**config.mk**
```make
export PLATFORM = ihp-sg13g2
export DESIGN_NAME = seq_mult_32_flat
export DESIGN_NICKNAME = d
export VERILOG_FILES = /design/src/rtl/seq_mult_if.sv /design/src/rtl/seq_mult_32.sv /design/src/flat_wrapper.sv
export SDC_FILE = /design/constraint.sdc
export NUM_CORES = 1
export LEC_CHECK = 0
export ABC_AREA = 1
export BUFFER_PORTS_ARGS = -buffer_cell sg13g2_buf_2
export CORE_ASPECT_RATIO = 1.2
export CORE_UTILIZATION = 50
export CTS_BUF_LIST = sg13g2_buf_8
export DETAILED_ROUTE_END_ITERATION = 7
export PLACE_DENSITY = 0.83
export SLEW_MARGIN = 10
export SYNTH_ARGS = -nofsm -noshare
export SYNTH_HDL_FRONTEND = slang
export SYNTH_SLANG_ARGS = --single-unit
```
**constraint.sdc**
```tcl
create_clock -name clk -period 3.8 [get_ports clk]
set_input_delay 0.38 -clock clk [delete_from_list [all_inputs] [get_ports clk]]
set_output_delay 0.38 -clock clk [all_outputs]
set_load 0.02 [all_outputs]
```
**src/rtl/seq_mult_if.sv**
```systemverilog
// ----------------------------------------------------------------------------
// seq_mult_if : request/result bundle for the sequential 32x32 multiplier.
//
// Signals
//   start         requester -> multiplier   begin a multiply (sampled in IDLE)
//   multiplicand  requester -> multiplier   operand A, 32 bits
//   multiplier    requester -> multiplier   operand B, 32 bits
//   busy          multiplier -> requester   high while RUN or DONE
//   done          multiplier -> requester   one-cycle completion pulse
//   product       multiplier -> requester   registered 64-bit result
//
// Modports: master = requester (ALU control), slave = multiplier.
// ----------------------------------------------------------------------------
interface seq_mult_if;
    logic        start;
    logic [31:0] multiplicand;
    logic [31:0] multiplier;
    logic        busy;
    logic        done;
    logic [63:0] product;

    modport master (
        output start, multiplicand, multiplier,
        input  busy, done, product
    );

    modport slave (
        input  start, multiplicand, multiplier,
        output busy, done, product
    );
endinterface

```
**src/rtl/seq_mult_32.sv**
```systemverilog
// ----------------------------------------------------------------------------
// seq_mult_32 : multi-cycle unsigned 32x32 -> 64 shift-add multiplier built
// around the 32-bit ripple-carry adder (add_func). One adder pass per cycle;
// the adder carry-out becomes the top bit of the right-shifted {hi,lo} pair.
//
// Ports
//   clk   in   system clock, rising edge
//   rst   in   synchronous active-high reset, priority over everything
//   bus   slave modport of seq_mult_if (start/operands in, busy/done/product out)
//
// Parameters
//   WIDTH  operand width, must be 32 (the adder is 32-bit)
//   CNT_W  iteration counter width, must hold 32
//
// Optional build macro
//   SEQ_MULT_EARLY_DONE_EN : finish as soon as no multiplier bits remain,
//   aligning the partial product with one barrel shift. Undefined -> fixed
//   32-iteration latency and no barrel shifter.
// ----------------------------------------------------------------------------

// 32-bit ripple-carry adder; o_overflow is the carry-out.
module add_func (
    input  logic [31:0] i_x,
    input  logic [31:0] i_y,
    output logic [31:0] o_sum,
    output logic        o_overflow
);
    logic [32:0] w_c;

    assign w_c[0] = 1'b0;

    for (genvar i = 0; i < 32; i++) begin : g_fa
        assign o_sum[i]  = i_x[i] ^ i_y[i] ^ w_c[i];
        assign w_c[i+1]  = (i_x[i] & i_y[i]) | (w_c[i] & (i_x[i] ^ i_y[i]));
    end

    assign o_overflow = w_c[32];
endmodule

module seq_mult_32 #(
    parameter int WIDTH = 32,
    parameter int CNT_W = 6
) (
    input  logic      clk,
    input  logic      rst,
    seq_mult_if.slave bus
);
    if (WIDTH != 32) begin : g_bad_width
        $error("seq_mult_32: WIDTH must be 32 to match add_func");
    end

    typedef enum logic [1:0] {
        S_IDLE = 2'd0,
        S_RUN  = 2'd1,
        S_DONE = 2'd2
    } state_t;

    state_t                 r_state, w_state_nxt;
    logic [WIDTH-1:0]       r_mcand, w_mcand_nxt;
    logic [WIDTH-1:0]       r_hi, w_hi_nxt;
    logic [WIDTH-1:0]       r_lo, w_lo_nxt;
    logic [CNT_W-1:0]       r_count, w_count_nxt;
    logic [2*WIDTH-1:0]     r_product, w_product_nxt;

    logic [WIDTH-1:0]       w_y;
    logic [WIDTH-1:0]       w_sum;
    logic                   w_carry;
    logic [2*WIDTH-1:0]     w_shift;

    // Add the multiplicand only when the current multiplier bit is set.
    assign w_y = r_lo[0] ? r_mcand : '0;

    add_func u_add (
        .i_x        (r_hi),
        .i_y        (w_y),
        .o_sum      (w_sum),
        .o_overflow (w_carry)
    );

    // 65-bit {carry,sum,lo[31:1]} shifted right by one; the lsb of lo falls off.
    assign w_shift = {w_carry, w_sum, r_lo[WIDTH-1:1]};

`ifdef SEQ_MULT_EARLY_DONE_EN
    // lo[WIDTH-1-k:0] are the multiplier bits still to be processed.
    logic [WIDTH-1:0]   w_mask;
    logic               w_early;
    logic [CNT_W-1:0]   w_rsh;
    logic [2*WIDTH-1:0] w_early_prod;

    assign w_mask       = {WIDTH{1'b1}} >> r_count;
    assign w_early      = ((r_lo & w_mask) == '0);
    assign w_rsh        = CNT_W'(WIDTH) - r_count;
    assign w_early_prod = {r_hi, r_lo} >> w_rsh;
`endif

    always_comb begin
        w_state_nxt   = r_state;
        w_mcand_nxt   = r_mcand;
        w_hi_nxt      = r_hi;
        w_lo_nxt      = r_lo;
        w_count_nxt   = r_count;
        w_product_nxt = r_product;

        case (r_state)
            S_IDLE: begin
                if (bus.start) begin
                    w_mcand_nxt = bus.multiplicand;
                    w_lo_nxt    = bus.multiplier;
                    w_hi_nxt    = '0;
                    w_count_nxt = '0;
                    w_state_nxt = S_RUN;
                end
            end
            S_RUN: begin
`ifdef SEQ_MULT_EARLY_DONE_EN
                if (w_early) begin
                    w_product_nxt = w_early_prod;
                    w_state_nxt   = S_DONE;
                end else
`endif
                begin
                    w_hi_nxt    = w_shift[2*WIDTH-1:WIDTH];
                    w_lo_nxt    = w_shift[WIDTH-1:0];
                    w_count_nxt = r_count + 1'b1;
                    if (r_count == CNT_W'(WIDTH-1)) begin
                        w_product_nxt = w_shift;
                        w_state_nxt   = S_DONE;
                    end
                end
            end
            S_DONE: begin
                w_state_nxt = S_IDLE;
            end
            default: begin
                w_state_nxt = S_IDLE;
            end
        endcase
    end

    always_ff @(posedge clk) begin
        if (rst) begin
            r_state   <= S_IDLE;
            r_mcand   <= '0;
            r_hi      <= '0;
            r_lo      <= '0;
            r_count   <= '0;
            r_product <= '0;
        end else begin
            r_state   <= w_state_nxt;
            r_mcand   <= w_mcand_nxt;
            r_hi      <= w_hi_nxt;
            r_lo      <= w_lo_nxt;
            r_count   <= w_count_nxt;
            r_product <= w_product_nxt;
        end
    end

    assign bus.busy    = (r_state != S_IDLE);
    assign bus.done    = (r_state == S_DONE);
    assign bus.product = r_product;
endmodule

```
**src/flat_wrapper.sv**
```systemverilog
// flat-port wrapper written by rule: the top's interface ports become plain ports
module seq_mult_32_flat 
#(
    parameter int WIDTH = 32,
    parameter int CNT_W = 6
)
  (clk, rst, bus_start, bus_multiplicand, bus_multiplier, bus_busy, bus_done, bus_product);
  seq_mult_if bus_i ();
  input  logic clk;
  input  logic rst;
  input wire logic [$bits(bus_i.start)-1:0] bus_start;
  input wire logic [$bits(bus_i.multiplicand)-1:0] bus_multiplicand;
  input wire logic [$bits(bus_i.multiplier)-1:0] bus_multiplier;
  output wire logic [$bits(bus_i.busy)-1:0] bus_busy;
  output wire logic [$bits(bus_i.done)-1:0] bus_done;
  output wire logic [$bits(bus_i.product)-1:0] bus_product;
  assign bus_i.start = bus_start;
  assign bus_i.multiplicand = bus_multiplicand;
  assign bus_i.multiplier = bus_multiplier;
  assign bus_busy = bus_i.busy;
  assign bus_done = bus_i.done;
  assign bus_product = bus_i.product;
  seq_mult_32 #(.WIDTH(WIDTH), .CNT_W(CNT_W)) u_core (.clk(clk), .rst(rst), .bus(bus_i));
endmodule
```
Word level (Yosys, flattened, before mapping):

Cells that the tools add are included.

* register bits: 168
* word-level logic and storage cells: 186
* bits of input ports: 67

* add/sub/neg operators: 1
* bitwise logic cells: 157
* muxes and demuxes: 10
* equal/unequal tests: 5
* reductions and logical operators: 7

Operator list (number)
* $pmux 32 s2: 2
* $mux 32: 3
* $and 1x1->1: 63
* $xor 1x1->1: 63
* $or 1x1->1: 31
* $pmux 6 s2: 1
* $reduce_and 2->1: 4
* $add 6x1->6 const B: 1
* $eq 6x5->1 const B: 1
* $mux 6: 1
* $mux 2: 2
* $pmux 2 s2: 1
* $reduce_bool 2->1: 2
* $eq 2x1->1 const B: 1
* $eq 2x2->1 const B: 1
* $logic_not 2->1: 1
* $ne 2x1->1 const B: 1
* $ne 2x2->1 const B: 1

Depth between registers and ports, before layout:

Gate-level depths: netlist of the first run.

* word-level depth: 65
* gate-level depth with buffers: 65

Hierarchy:

From an unflattened synthesis of the first run, not the netlist that was laid out.

* cell total of the unflattened synthesis: 1053
* area, all modules: 15890.9 um2

Modules (own cells, without submodules)
* seq_mult_32: times used 1, cells each 893, area each 14065.6 um2, seq. area each 8230.1 um2
* add_func: times used 1, cells each 160, area each 1825.3 um2, seq. area each 0.0 um2

Worst setup path after synthesis of the first run:

OpenSTA, ideal clock, no wires.

* path type: register to register
* start point: register u_core.r_lo[0]
* end point: register u_core.r_hi[31]
* stages on the path, launching flop included: 65
* buffers on the path: 0
* arrival time: 3.223 ns
* slack: 0.452 ns
* required time: 3.675 ns
* path through: dfrbpq_1 > nand3_1 > o21ai_1 > nand2_2 > nand2_2 > nand2_2 > nand2_2 > nand2_2 > nand2_2 > nand2_2 > nand2_2 > nand2_2 > nand2_2 > nand2_2 > nand2_2 > nand2_2 > nand2_2 > nand2_2 > [... 29 more ...] > nand2_2 > nand2_2 > nand2_2 > nand2_2 > nand2_2 > nand2_2 > nand2_2 > nand2_2 > nand2_2 > nand2_2 > nand2_2 > nand2_2 > nand2_2 > nand2_2 > nand2_2 > nand2_2 > nand2_2 > a21oi_2

* word-level cells in the longest chain between the ends: 65
* elaborated cells between the ends (all ways): 127
* classes of those cells: mux: 2; bitwise: 125

Ends and longest elaborated chain
* from (decl): line seq_mult_32.sv:61 `logic [WIDTH-1:0] r_lo, w_lo_nxt;`
* from (signal assigned): line seq_mult_32.sv:152 `r_lo <= w_lo_nxt;`
* $mux 32 *: line seq_mult_32.sv:71 `assign w_y = r_lo[0] ? r_mcand : '0;`
* $and 1x1->1 / $xor 1x1->1 (equally long branches): line seq_mult_32.sv:34 `assign w_c[i+1] = (i_x[i] & i_y[i]) | (w_c[i] & (i_x[i] ^ i_y[i]));`
* $and 1x1->1: line seq_mult_32.sv:34
* $or 1x1->1: line seq_mult_32.sv:34
* $and 1x1->1: line seq_mult_32.sv:34
* $or 1x1->1: line seq_mult_32.sv:34
* $and 1x1->1: line seq_mult_32.sv:34
* $or 1x1->1: line seq_mult_32.sv:34
* [... 49 more ...]
* $or 1x1->1: line seq_mult_32.sv:34
* $and 1x1->1: line seq_mult_32.sv:34
* $or 1x1->1: line seq_mult_32.sv:34
* $and 1x1->1: line seq_mult_32.sv:34
* $or 1x1->1: line seq_mult_32.sv:34
* $and 1x1->1: line seq_mult_32.sv:34
* $or 1x1->1 *: line seq_mult_32.sv:34
* $pmux 32 s2 *: line seq_mult_32.sv:104 `case (r_state)`
* to (signal assigned): line seq_mult_32.sv:151 `r_hi <= w_hi_nxt;`
* to (decl): line seq_mult_32.sv:60 `logic [WIDTH-1:0] r_hi, w_hi_nxt;`

Mark *: on every way between the ends. The rest lies on a longest branch, timed or not.
A chain may end at the register's enable or synchronous reset.

Final worst setup path of the first run:

* start point: register u_core.r_mcand[0]
* end point: register u_core.r_product[62], in the netlist u_core.bus.product[62]

* word-level cells in the longest chain between the ends: 63

Ends and longest elaborated chain
* from (decl): line seq_mult_32.sv:59 `logic [WIDTH-1:0] r_mcand, w_mcand_nxt;`
* from (signal assigned): line seq_mult_32.sv:150 `r_mcand <= w_mcand_nxt;`
* $mux 32: line seq_mult_32.sv:71
* $and 1x1->1 (2 in a row): line seq_mult_32.sv:34
* $or 1x1->1: line seq_mult_32.sv:34
* $and 1x1->1: line seq_mult_32.sv:34
* $or 1x1->1: line seq_mult_32.sv:34
* $and 1x1->1: line seq_mult_32.sv:34
* $or 1x1->1: line seq_mult_32.sv:34
* $and 1x1->1: line seq_mult_32.sv:34
* [... 46 more ...]
* $or 1x1->1: line seq_mult_32.sv:34
* $and 1x1->1: line seq_mult_32.sv:34
* $or 1x1->1: line seq_mult_32.sv:34
* $and 1x1->1: line seq_mult_32.sv:34
* $or 1x1->1: line seq_mult_32.sv:34
* $and 1x1->1: line seq_mult_32.sv:34
* $or 1x1->1: line seq_mult_32.sv:34
* $xor 1x1->1: line seq_mult_32.sv:33 `assign o_sum[i] = i_x[i] ^ i_y[i] ^ w_c[i];`
* to (signal assigned): line seq_mult_32.sv:154 `r_product <= w_product_nxt;`
* to (decl): line seq_mult_32.sv:63 `logic [2*WIDTH-1:0] r_product, w_product_nxt;`

Every way passes these cells.

==> summary.md, run 1 <==
| Metric | Value |
|---|---|
| Outcome | finished, violations left |
| Failing checks | fanout limit |
| Netlist cell types | 25 |
| Leakage | 785 nW |
| # IOs | 133 |
| Vias | 7,394 |
| Pwr per Cell Area | 219 nW/um2 |
| Dominant synthesized flop cell | dfrbpq_1 |
| Clk slew on worst S/H paths | 30 ps |
| GR Overflow Total | 0 |
| WL final | 30,200 um |
| Port Buf Inserts | 132 |
| Final setup fails | 0 |
| Max stage delay on crit path | 190 ps |
| CP max FO | 3 |
| First drt pass iteration count | 4 |
| Max Freq | 277 MHz |
| Final hold violation count | 0 |
| Hold Buf Count CTS | 0 |
| Synth Register Bits | 168 |
| Max Root-Sink Buffers | 3 |
| TNS Setup | 0 ps |
| TritonCTS buffer count | 49 |
| Largest net degree at the start of global routing | 17 |
| CTS tree | done |
| Reg-to-reg startpoint | u_core.r_mcand[0] |
| Clock sinks | 168 |
| Final count of pins violating max slew | 0 |
| Total Power | 4.21 mW |
| CP Launch Type | flip-flop |
| Cell taking the most area after synthesis | dfrbpq_1 |
| Die ar. | 44,400 um2 |
| Vias in the first global route | 7,477 |
| Number of synthesis warnings | 1 |
| Gpl congestion | 0.539 |
| Crit-path most repeated cell | nand2_2 |
| DRC marker count from the first detailed-route iteration | 401 |
| Max-fanout violation count | 1 |
| # Taps | 0 |
| Skew-Pair Late Insertion Delay | 310 ps |
| WP data required | 3980 ps |
| CP startpoint | u_core.r_mcand[0] |
| Period minus WS final | 3610 ps |
| Worst-margin pin slew | 307 ps |
| Row count | 50 |
| Critical Path AT | 3790 ps |
| CP max-delay cell | dfrbpq_2 |
| Core box area | 30,200 um2 |
| Mapped Area | 15,400 um2 |
| Endpoint class of the critical path | flip-flop |
| Wire per inst | 21.8 um |
| First-pass GRT wire length | 47,900 um |
| Final #Nets | 1,446 |
| Initial antenna violation count | 0 |
| Tcrit/Tclk final | 95.1% |
| Die width | 195 um |
| Share of cells above drive strength 1 | 19.6% |
| Post-route ant nets | 0 |
| GRT Resource Usage Total | 9.11% |
| Initial core utilization | 51.0% |
| Synthesis-to-finish area growth | 24.8% |
| Setup Skew | 7.90 ps |
| Top cells by area, synth | dfrbpq_1 53%, a21oi_1 10%, o21ai_1 8.5% |
| Cell with the most instances after synthesis | a21oi_1 |
| Max rail drop VDD | 4.32 mV |
| Finished Cell Area | 19,200 um2 |
| Post-synth top cells | 171 x a21oi_1, 168 x dfrbpq_1, 145 x o21ai_1 |
| Via density | 5.34 |
| Cell area after placement | 17,900 um2 |
| H-Tree Depth | 5 |
| Final HPWL DP | 23,400 um |
| Sequential area share after synthesis | 53.4% |
| Synthesized area per cell | 15.6 um2 |
| Root Driver | buf_8 |
| Yosys top cell area share | 53.4% |
| Critical path type | flip-flop to flip-flop |
| Maxcap violations | 0 |
| Unrepaired setup endpoints after global routing | yes |
| Die height | 227 um |
| ANT cells | 0 |
| DRC | 0 |
| Cells after Synth | 985 |
| Hold_sp | bus_multiplicand[8] |
| Slew Limit Headroom | 87.7% |
| Hold WC Path Type | primary input to flip-flop |
registers in the layout, indices dropped and copies added, names as in the netlist:
signal              count
u_core.r_lo            32
u_core.bus.product     64
u_core.r_count          6
u_core.r_state          2
u_core.r_hi            32
u_core.r_mcand         32
critical path: cells and delay by family (launching register included):
| family | cells | cell delay [ps] |
|---|---|---|
| compound gates | 2 | 210 |
| buf+inv | 1 | 80 |
| flops | 1 | 190 |
| simple gates | 61 | 2970 |
final timing paths:
path | slack, ps | cells past startpoint | end
max | 190 | 64 | u_core.bus.product[62]
min | 240 | 3 | u_core.r_mcand[8]
max reg2reg | 190 | 64 | u_core.bus.product[62]
min reg2reg | 290 | 2 | u_core.bus.product[3]
layout make-up:
type                    count  area (um2)
fillers                  1592       11000
multi-input cells         648        6030
clock inverters             8        43.5
inverters                 103         561
flip-flops and latches    168        8240
repair buffers            241        1990
clock buffers              49        1160
tie cells                 168        1220
cell families after synthesis:
group,after synthesis,share of synthesized area (%)
AO/OA/AOI/OAI,320,19.0
AND/OR/NAND/NOR,297,17.1
flip-flops,168,53.4
buffers and inverters,168,7.56
XOR/XNOR,31,2.92
other,1,0.0471
through the flow:
| step | utilization (%) | setup WS [ps] | hold slack [ps] | instances |
|---|---|---|---|---|
| 6_report | 63.7 | 185 | 239 | 1385 |
| 5_1_grt | 63.7 | -166 | 210 | 1385 |
| 4_1_cts | 63.2 | 33.0 | 221 | 1368 |
| 3_5_place_dp | 59.2 | 47.7 | 281 | 1311 |
| 3_3_place_gp | 59.2 | 230 | 276 | 1311 |
| 2_1_floorplan | - | 452 | 276 | 1152 |
placed cells by master (no fill, tap or decap), types with 2 or more instances in the layout:
master / netlist / routed
a21oi_1: 171 / 169
a21oi_2: 1 / 3
a221oi_1: 2 / 2
buf_1: 53 / 107
buf_2: 0 / 134
buf_8: 5 / 49
dfrbpq_1: 168 / 165
dfrbpq_2: 0 / 3
inv_1: 103 / 111
nand2_1: 112 / 111
nand2_2: 61 / 62
nand2b_1: 16 / 16
nand3_1: 51 / 51
nor2_1: 18 / 18
nor2b_1: 15 / 14
nor2b_2: 18 / 19
nor3_1: 2 / 2
nor4_1: 2 / 2
o21ai_1: 145 / 145
tiehi: 1 / 168
xor2_1: 30 / 30
layer usage:
metal / GRT usage [%] / up-vias / wire length, um / part of all wire, %
Metal5: 0 / - / 0 / 0
Metal4: 0 / 0 / 715 / 2.4
Metal3: 13.4 / 129 / 12300 / 41
Metal2: 24.3 / 3271 / 17200 / 57
Metal1: - / 3994 / - / -
where the power goes:
part           switching (mW)  internal, mW  total [mW]
combinational           0.154        0.0767       0.231
sequential             0.0329          2.47        2.50
clock                   0.527         0.950        1.48
what timing repair did:
| action | 4_1_cts | 5_1_grt |
|---|---|---|
| gates resized for setup | 0 | 9 |
| setup buffers | 0 | 17 |
| setup endpoints to repair | 0 | 11 |
No activity file was read; power rests on OpenSTA's default activity.
==> run 2, diff against run 1 <==
--- a/config.mk
+++ b/config.mk
@@ -5,13 +5,13 @@
 export SDC_FILE = /design/constraint.sdc
 export NUM_CORES = 1
 export LEC_CHECK = 0
-export ABC_AREA = 1
+export ABC_AREA = 0
 export BUFFER_PORTS_ARGS = -buffer_cell sg13g2_buf_2
 export CORE_ASPECT_RATIO = 1.2
 export CORE_UTILIZATION = 50
 export CTS_BUF_LIST = sg13g2_buf_8
 export DETAILED_ROUTE_END_ITERATION = 7
-export PLACE_DENSITY = 0.83
+export PLACE_DENSITY = 0.82
 export SLEW_MARGIN = 10
 export SYNTH_ARGS = -nofsm -noshare
 export SYNTH_HDL_FRONTEND = slang
==> run 2 against run 1 <==
  * The run still ends with fanout limit unresolved
  * Clock skew increased by 8.1 ps
  * Maximum frequency rose by 20%
  * Via count increased by 20%
  * Setup slack better by 610 ps
  * Critical endpoint is now u_core.r_hi[29]
==> summary.md, run 2 <==
| Metric | Value |
|---|---|
| CP max-delay cell | a221oi_1 |
| First drt pass iteration count | 5 |
| Max-fanout violation count | 1 |
| Worst-margin pin slew | 445 ps |
| WP data required | 4000 ps |
| GR Overflow Total | 0 |
| Post-route ant nets | 0 |
| Share of cells above drive strength 1 | 12.5% |
| Leakage | 983 nW |
| Cell area after placement | 19,700 um2 |
| Row count | 54 |
| Cell with the most instances after synthesis | nand2_1 |
| Dominant synthesized flop cell | dfrbpq_1 |
| Final HPWL DP | 27,900 um |
| Via density | 5.76 |
| CTS resizes | 0 |
| Final #Nets | 1,600 |
| TritonCTS buffer count | 49 |
| WL final | 35,300 um |
| CP bufs+invs | 2 |
| Dpl ws | 885 ps |
| Hold WC Path Type | primary input to flip-flop |
| Max stage delay on crit path | 430 ps |
| Max rail drop VDD | 3.84 mV |
| Max Freq | 333 MHz |
| Area of the multi-input gates | 8140 um2 |
| Die width | 207 um |
| Vias | 8,872 |
| Vias in the first global route | 8,906 |
| GRT Resource Usage Total | 9.38% |
| Failing checks | fanout limit |
| Final hold violation count | 0 |
| Register area | 8230 um2 |
| CTS tree | done |
| Initial antenna violation count | 0 |
| Sequential area share after synthesis | 46.3% |
| TNS Setup | 0 ps |
| Die ar. | 50,100 um2 |
| First-pass GRT wire length | 56,300 um |
| Critical path type | flip-flop to flip-flop |
| Root Driver | buf_8 |
| Synthesis-to-finish area growth | 17.6% |
| Core box area | 35,100 um2 |
| DRC marker count from the first detailed-route iteration | 458 |
| Largest net degree at the start of global routing | 17 |
| Unrepaired setup endpoints after global routing | no |
| Tcrit/Tclk final | 79.1% |
| Skew-Pair Late Insertion Delay | 310 ps |
| Clock sinks | 168 |
| Cell taking the most area after synthesis | dfrbpq_1 |
| Hold_sp | rst |
| Yosys top cell area share | 46.3% |
| Max reg flops | 64 |
| DRC | 0 |
| Critical Path AT | 3200 ps |
| H-Tree Depth | 5 |
| Finished Cell Area | 20,900 um2 |
| Commonest non-fill, non-tap cells in the layout | 219 x nand2_1, 168 x dfrbpq_1, 168 x tiehi |
| Pwr per Cell Area | 201 nW/um2 |
| Die height | 242 um |
| # IOs | 133 |
| Synthesized area per cell | 14.9 um2 |
| Fin cells | 1,539 |
| Synth Register Bits | 168 |
| Family with the most delay on the worst path | simple AND/OR/NAND/NOR gates |
| Gpl congestion | 0.509 |
| Dpl cells | 1,482 |
| Cells after Synth | 1,196 |
| Fillcell total | 1,900 |
| Hold Buf Count CTS | 0 |
| Top cells by area, synth | dfrbpq_1 46%, nand2_1 8.9%, a21oi_1 7.3% |
| Final setup fails | 0 |
| Netlist cell types | 38 |
| # Taps | 0 |
| Crit-path cells | buf_1 > buf_1 > nand2_1 > a22oi_1 > nand3_1 > o21ai_1 > o21ai_1 > nand4_1 > nand4_1 > a221oi_1 > nor4_1 > nor4_2 > and3_1 > or3_1 |
| Post-synth top cells | 219 x nand2_1, 168 x dfrbpq_1, 143 x a21oi_1 |
| Endpoint class of the critical path | flip-flop |
| Reg-to-reg startpoint | u_core.r_lo[0] |
| Slew Limit Headroom | 82.2% |
| CP max FO | 8 |
| Most common cell after layout, fill and taps aside | nand2_1 |
| Initial core utilization | 50.7% |
| Max Root-Sink Buffers | 3 |
| ANT cells | 0 |
| Final count of pins violating max slew | 0 |
| Outcome | finished, violations left |
| Period minus WS final | 3010 ps |
| Final worst slack | 793 ps |
| Maxcap violations | 0 |
| Port Buf Inserts | 132 |
| Setup bufs post-CTS | 0 |
| Mapped Area | 17,800 um2 |
| Clk slew on worst S/H paths | 30 ps |
| Wire per inst | 23.0 um |
| CP Launch Type | flip-flop |
| CP startpoint | u_core.r_lo[0] |
| Setup Skew | 16.0 ps |
| Number of synthesis warnings | 1 |
## run 2: path summary, 6_finish.rpt
kind                                                to  slack [ps]  cells past startpoint
worst max-delay path                   u_core.r_hi[29]         790                     14
worst min-delay path            u_core.bus.product[54]         230                      2
worst max register to register         u_core.r_hi[29]         790                     14
worst min register to register  u_core.bus.product[63]         290                      2
## run 2: area by class of cell
class / count / share of cell area (%)
multi-input combinational: 875 / 38.9
timing repair buffer: 236 / 9.33
clock buffer: 49 / 5.52
inverter: 35 / 0.928
tie: 168 / 5.83
sequential: 168 / 39.3
clock inverter: 8 / 0.208
## run 2: kinds of logic (layout without fill, tap and decap cells)
logic type / after synthesis / in the layout / synth area share, %
simple gates: 487 / 487 / 23.0
compound gates: 328 / 328 / 17.7
flops: 168 / 168 / 46.3
buf+inv: 152 / 328 / 7.98
xor+xnor: 56 / 56 / 4.57
mux: 4 / 4 / 0.408
other cells: 1 / 168 / 0.0408
## run 2: routing by layer
metal | GRT usage (%) | wire (um) | vias to the layer above
Metal2 | 23.7 | 18700 | 3954
Metal1 | - | - | 4691
Metal4 | 0.254 | 1250 | 2
Metal3 | 14.5 | 15300 | 225
Metal5 | 0 | 26 | -
## run 2: worst reg2reg max path, delay by kind of cell, from the launching register on
| kind | cells | stage delay [ps] |
|---|---|---|
| simple gates | 8 | 1170 |
| compound gates | 4 | 1120 |
| buf+inv | 2 | 370 |
| flops | 1 | 240 |
## run 2: report_power, final
part           internal (mW)  total [mW]  switching (mW)
Combinational         0.0812       0.228           0.147
Clock                  0.950        1.48           0.532
Sequential              2.46        2.50          0.0382
Total                   3.49        4.21           0.717
## run 2: metrics by stage
stage	power (mW)	util (%)	hold WS, ps
final	4.21	59.7	231
after detailed placement	2.74	56.3	291
after global routing	4.34	59.7	196
after CTS	4.22	59.7	218
after global placement	2.73	56.3	281
after floorplan	2.68	-	267
==> run 3, diff against run 2 <==
--- a/config.mk
+++ b/config.mk
@@ -11,7 +11,7 @@
 export CORE_UTILIZATION = 50
 export CTS_BUF_LIST = sg13g2_buf_8
 export DETAILED_ROUTE_END_ITERATION = 7
-export PLACE_DENSITY = 0.82
+export PLACE_DENSITY = 0.84
 export SLEW_MARGIN = 10
 export SYNTH_ARGS = -nofsm -noshare
 export SYNTH_HDL_FRONTEND = slang
==> constraint.sdc (replaced) <==
create_clock -name clk -period 2.5 [get_ports clk]
set_input_delay 0.25 -clock clk [delete_from_list [all_inputs] [get_ports clk]]
set_output_delay 0.25 -clock clk [all_outputs]
set_load 0.02 [all_outputs]
==> run 3 against run 2 <==
  * The run still ends with fanout limit unresolved
  * Worst hold slack lost 120 ps
  * Critical path type unchanged
  * Critical path depth grew 3
  * Sequential power grew 52%
  * Register-to-register slack lost 720 ps
  * First-iteration DRC count grew 13%
  * Via count grew 2.4%
==> summary.md, run 3 (synthesis results as in run 2) <==
| Metric | Value |
|---|---|
| Synthesis-to-finish area growth | 19.6% |
| Final hold violation count | 0 |
| # Taps | 0 |
| Core box area | 35,100 um2 |
| Most common cell after layout, fill and taps aside | nand2_1 |
| Clk slew on worst S/H paths | 30 ps |
| Max-fanout violation count | 1 |
| Initial antenna violation count | 0 |
| Period minus WS final | 2430 ps |
| Max reg flops | 64 |
| FF-to-FF End | u_core.bus.product[62] |
| First drt pass iteration count | 7 |
| ANT cells | 0 |
| Critical path type | flip-flop to flip-flop |
| Die height | 242 um |
| Tcrit/Tclk final | 97.0% |
| WL final | 36,600 um |
| Unrepaired setup endpoints after global routing | yes |
| Vias | 9,087 |
| Hold Buf Count CTS | 0 |
| Initial core utilization | 50.7% |
| Failing checks | fanout limit |
| Outcome | finished, violations left |
| Final count of pins violating max slew | 0 |
| DRC | 0 |
| Share of cells above drive strength 1 | 13.6% |
| Final setup fails | 0 |
| Final core utilization | 60.7% |
| Pwr per Cell Area | 301 nW/um2 |
| Hold_sp | bus_multiplicand[21] |
| Row count | 54 |
| Endpoint class of the critical path | flip-flop |
| Post-route ant nets | 0 |
| Max Freq | 412 MHz |
| Maxcap violations | 0 |
| Critical Path AT | 2610 ps |
| Metal4 WL | 1820 um |
| Port Buf Inserts | 132 |
| Hold WC Path Type | primary input to flip-flop |
| Die width | 207 um |
| Worst Reg-to-Reg Cells | 17 |
| DRT Metal2 WL | 19,200 um |
| TritonCTS buffer count | 49 |
| DRC marker count from the first detailed-route iteration | 518 |
| Slew Limit Headroom | 75.2% |
| Clock sinks | 168 |
| Skew-Pair Late Insertion Delay | 310 ps |
| # IOs | 133 |
| First-pass GRT wire length | 57,100 um |
| Dpl ws | -113 ps |
| Hold Crit Endpoint | u_core.r_mcand[21] |
| Hold depth | 3 |
| GR Overflow Total | 0 |
| Worst-margin pin slew | 623 ps |
| Die ar. | 50,100 um2 |
| Leakage | 963 nW |
| CTS tree | done |
| Final worst slack | 74.6 ps |
| Routed length on Metal3 | 15,600 um |
| R2R Setup Slk | 70 ps |
| Commonest non-fill, non-tap cells in the layout | 218 x nand2_1, 168 x tiehi, 163 x dfrbpq_1 |
| Gpl congestion | 0.511 |
| Root Driver | buf_8 |
| GRT Resource Usage Total | 9.63% |
| Reg-to-reg startpoint | u_core.r_lo[0] |
| Max rail drop VDD | 11.9 mV |
| Setup Skew | 5.22 ps |
| Wire per inst | 23.3 um |
| Final #Nets | 1,631 |
| H-Tree Depth | 5 |
| CP max FO | 7 |
| Largest net degree at the start of global routing | 17 |
| Vias in the first global route | 8,987 |
| Via density | 5.79 |
| CP Launch Type | flip-flop |
| WP data required | 2690 ps |
| Max Root-Sink Buffers | 3 |
| Final HPWL DP | 28,500 um |
[run 3: cell count changes in the layout (fill, tap and decap cells not counted), sizes merged]
cell / before / now
buf: 285 / 316
[run 3: what timing repair did]
item,CTS,global route
resized for setup,0,17
pin swaps,1,36
setup buffers,1,17
endpoints found under the setup margin,6,16
[run 3: worst max path at each step]
stage / startpoint / endpoint / slack [ps] / cells after the start
finish: u_core.r_lo[0] / u_core.bus.product[62] / 70 / 17
global route: u_core.r_lo[0] / u_core.bus.product[60] / -80 / 16
CTS: u_core.r_lo[0] / u_core.bus.product[58] / 30 / 16
detailed placement: u_core.r_lo[0] / u_core.r_hi[29] / -110 / 14
global placement: u_core.r_lo[0] / u_core.r_hi[29] / -30 / 14
floorplan: u_core.r_lo[0] / u_core.r_hi[29] / 250 / 18
[run 3: layer usage]
| metal | global-route usage [%] | vias up | part of all wire, % |
|---|---|---|---|
| Metal1 | - | 4764 | - |
| Metal2 | 24.9 | 4025 | 52 |
| Metal3 | 14.5 | 296 | 43 |
| Metal4 | 0.166 | 2 | 5.0 |
| Metal5 | 0 | - | 0.0027 |
[run 3: critical path: stages (launching register included)]
cell and delay (ps):
dfrbpq_2 220, buf_8 100, nand2_2 50, xnor2_1 120, a221oi_1 200, nand4_1 190
a21oi_2 100, o21ai_1 140, nand4_1 90, buf_1 80, nand3_1 120, a21o_1 140
a221oi_1 90, buf_2 150, nor4_1 70, nor4_2 200, mux2_1 200, nand2_1 30
[run 3: through the flow]
step                area, um2  instances  total power, mW  TNS [ps]  hold slack (ps)
floorplan               19000       1363             4.07         0              267
global placement        19800       1495             4.15     -51.8              279
detailed placement      19800       1495             4.17      -547              280
CTS                     21000       1553             6.42         0             94.0
global route            21300       1570             6.61      -648             88.9
finish                  21300       1570             6.41         0              115
[run 3: final cells by class]
type	instances	area (um2)
fill	1889	13800
sequential	168	8240
inverter	35	194
timing repair buffer	267	2220
multi-input combinational	875	8200
tie	168	1220
clock inverter	8	43.5
clock buffer	49	1160
[run 3: power breakdown]
| group | internal (mW) | switching (mW) | total, mW |
|---|---|---|---|
| Clock | 1.44 | 0.808 | 2.25 |
| Combinational | 0.132 | 0.231 | 0.363 |
| Sequential | 3.74 | 0.0577 | 3.80 |
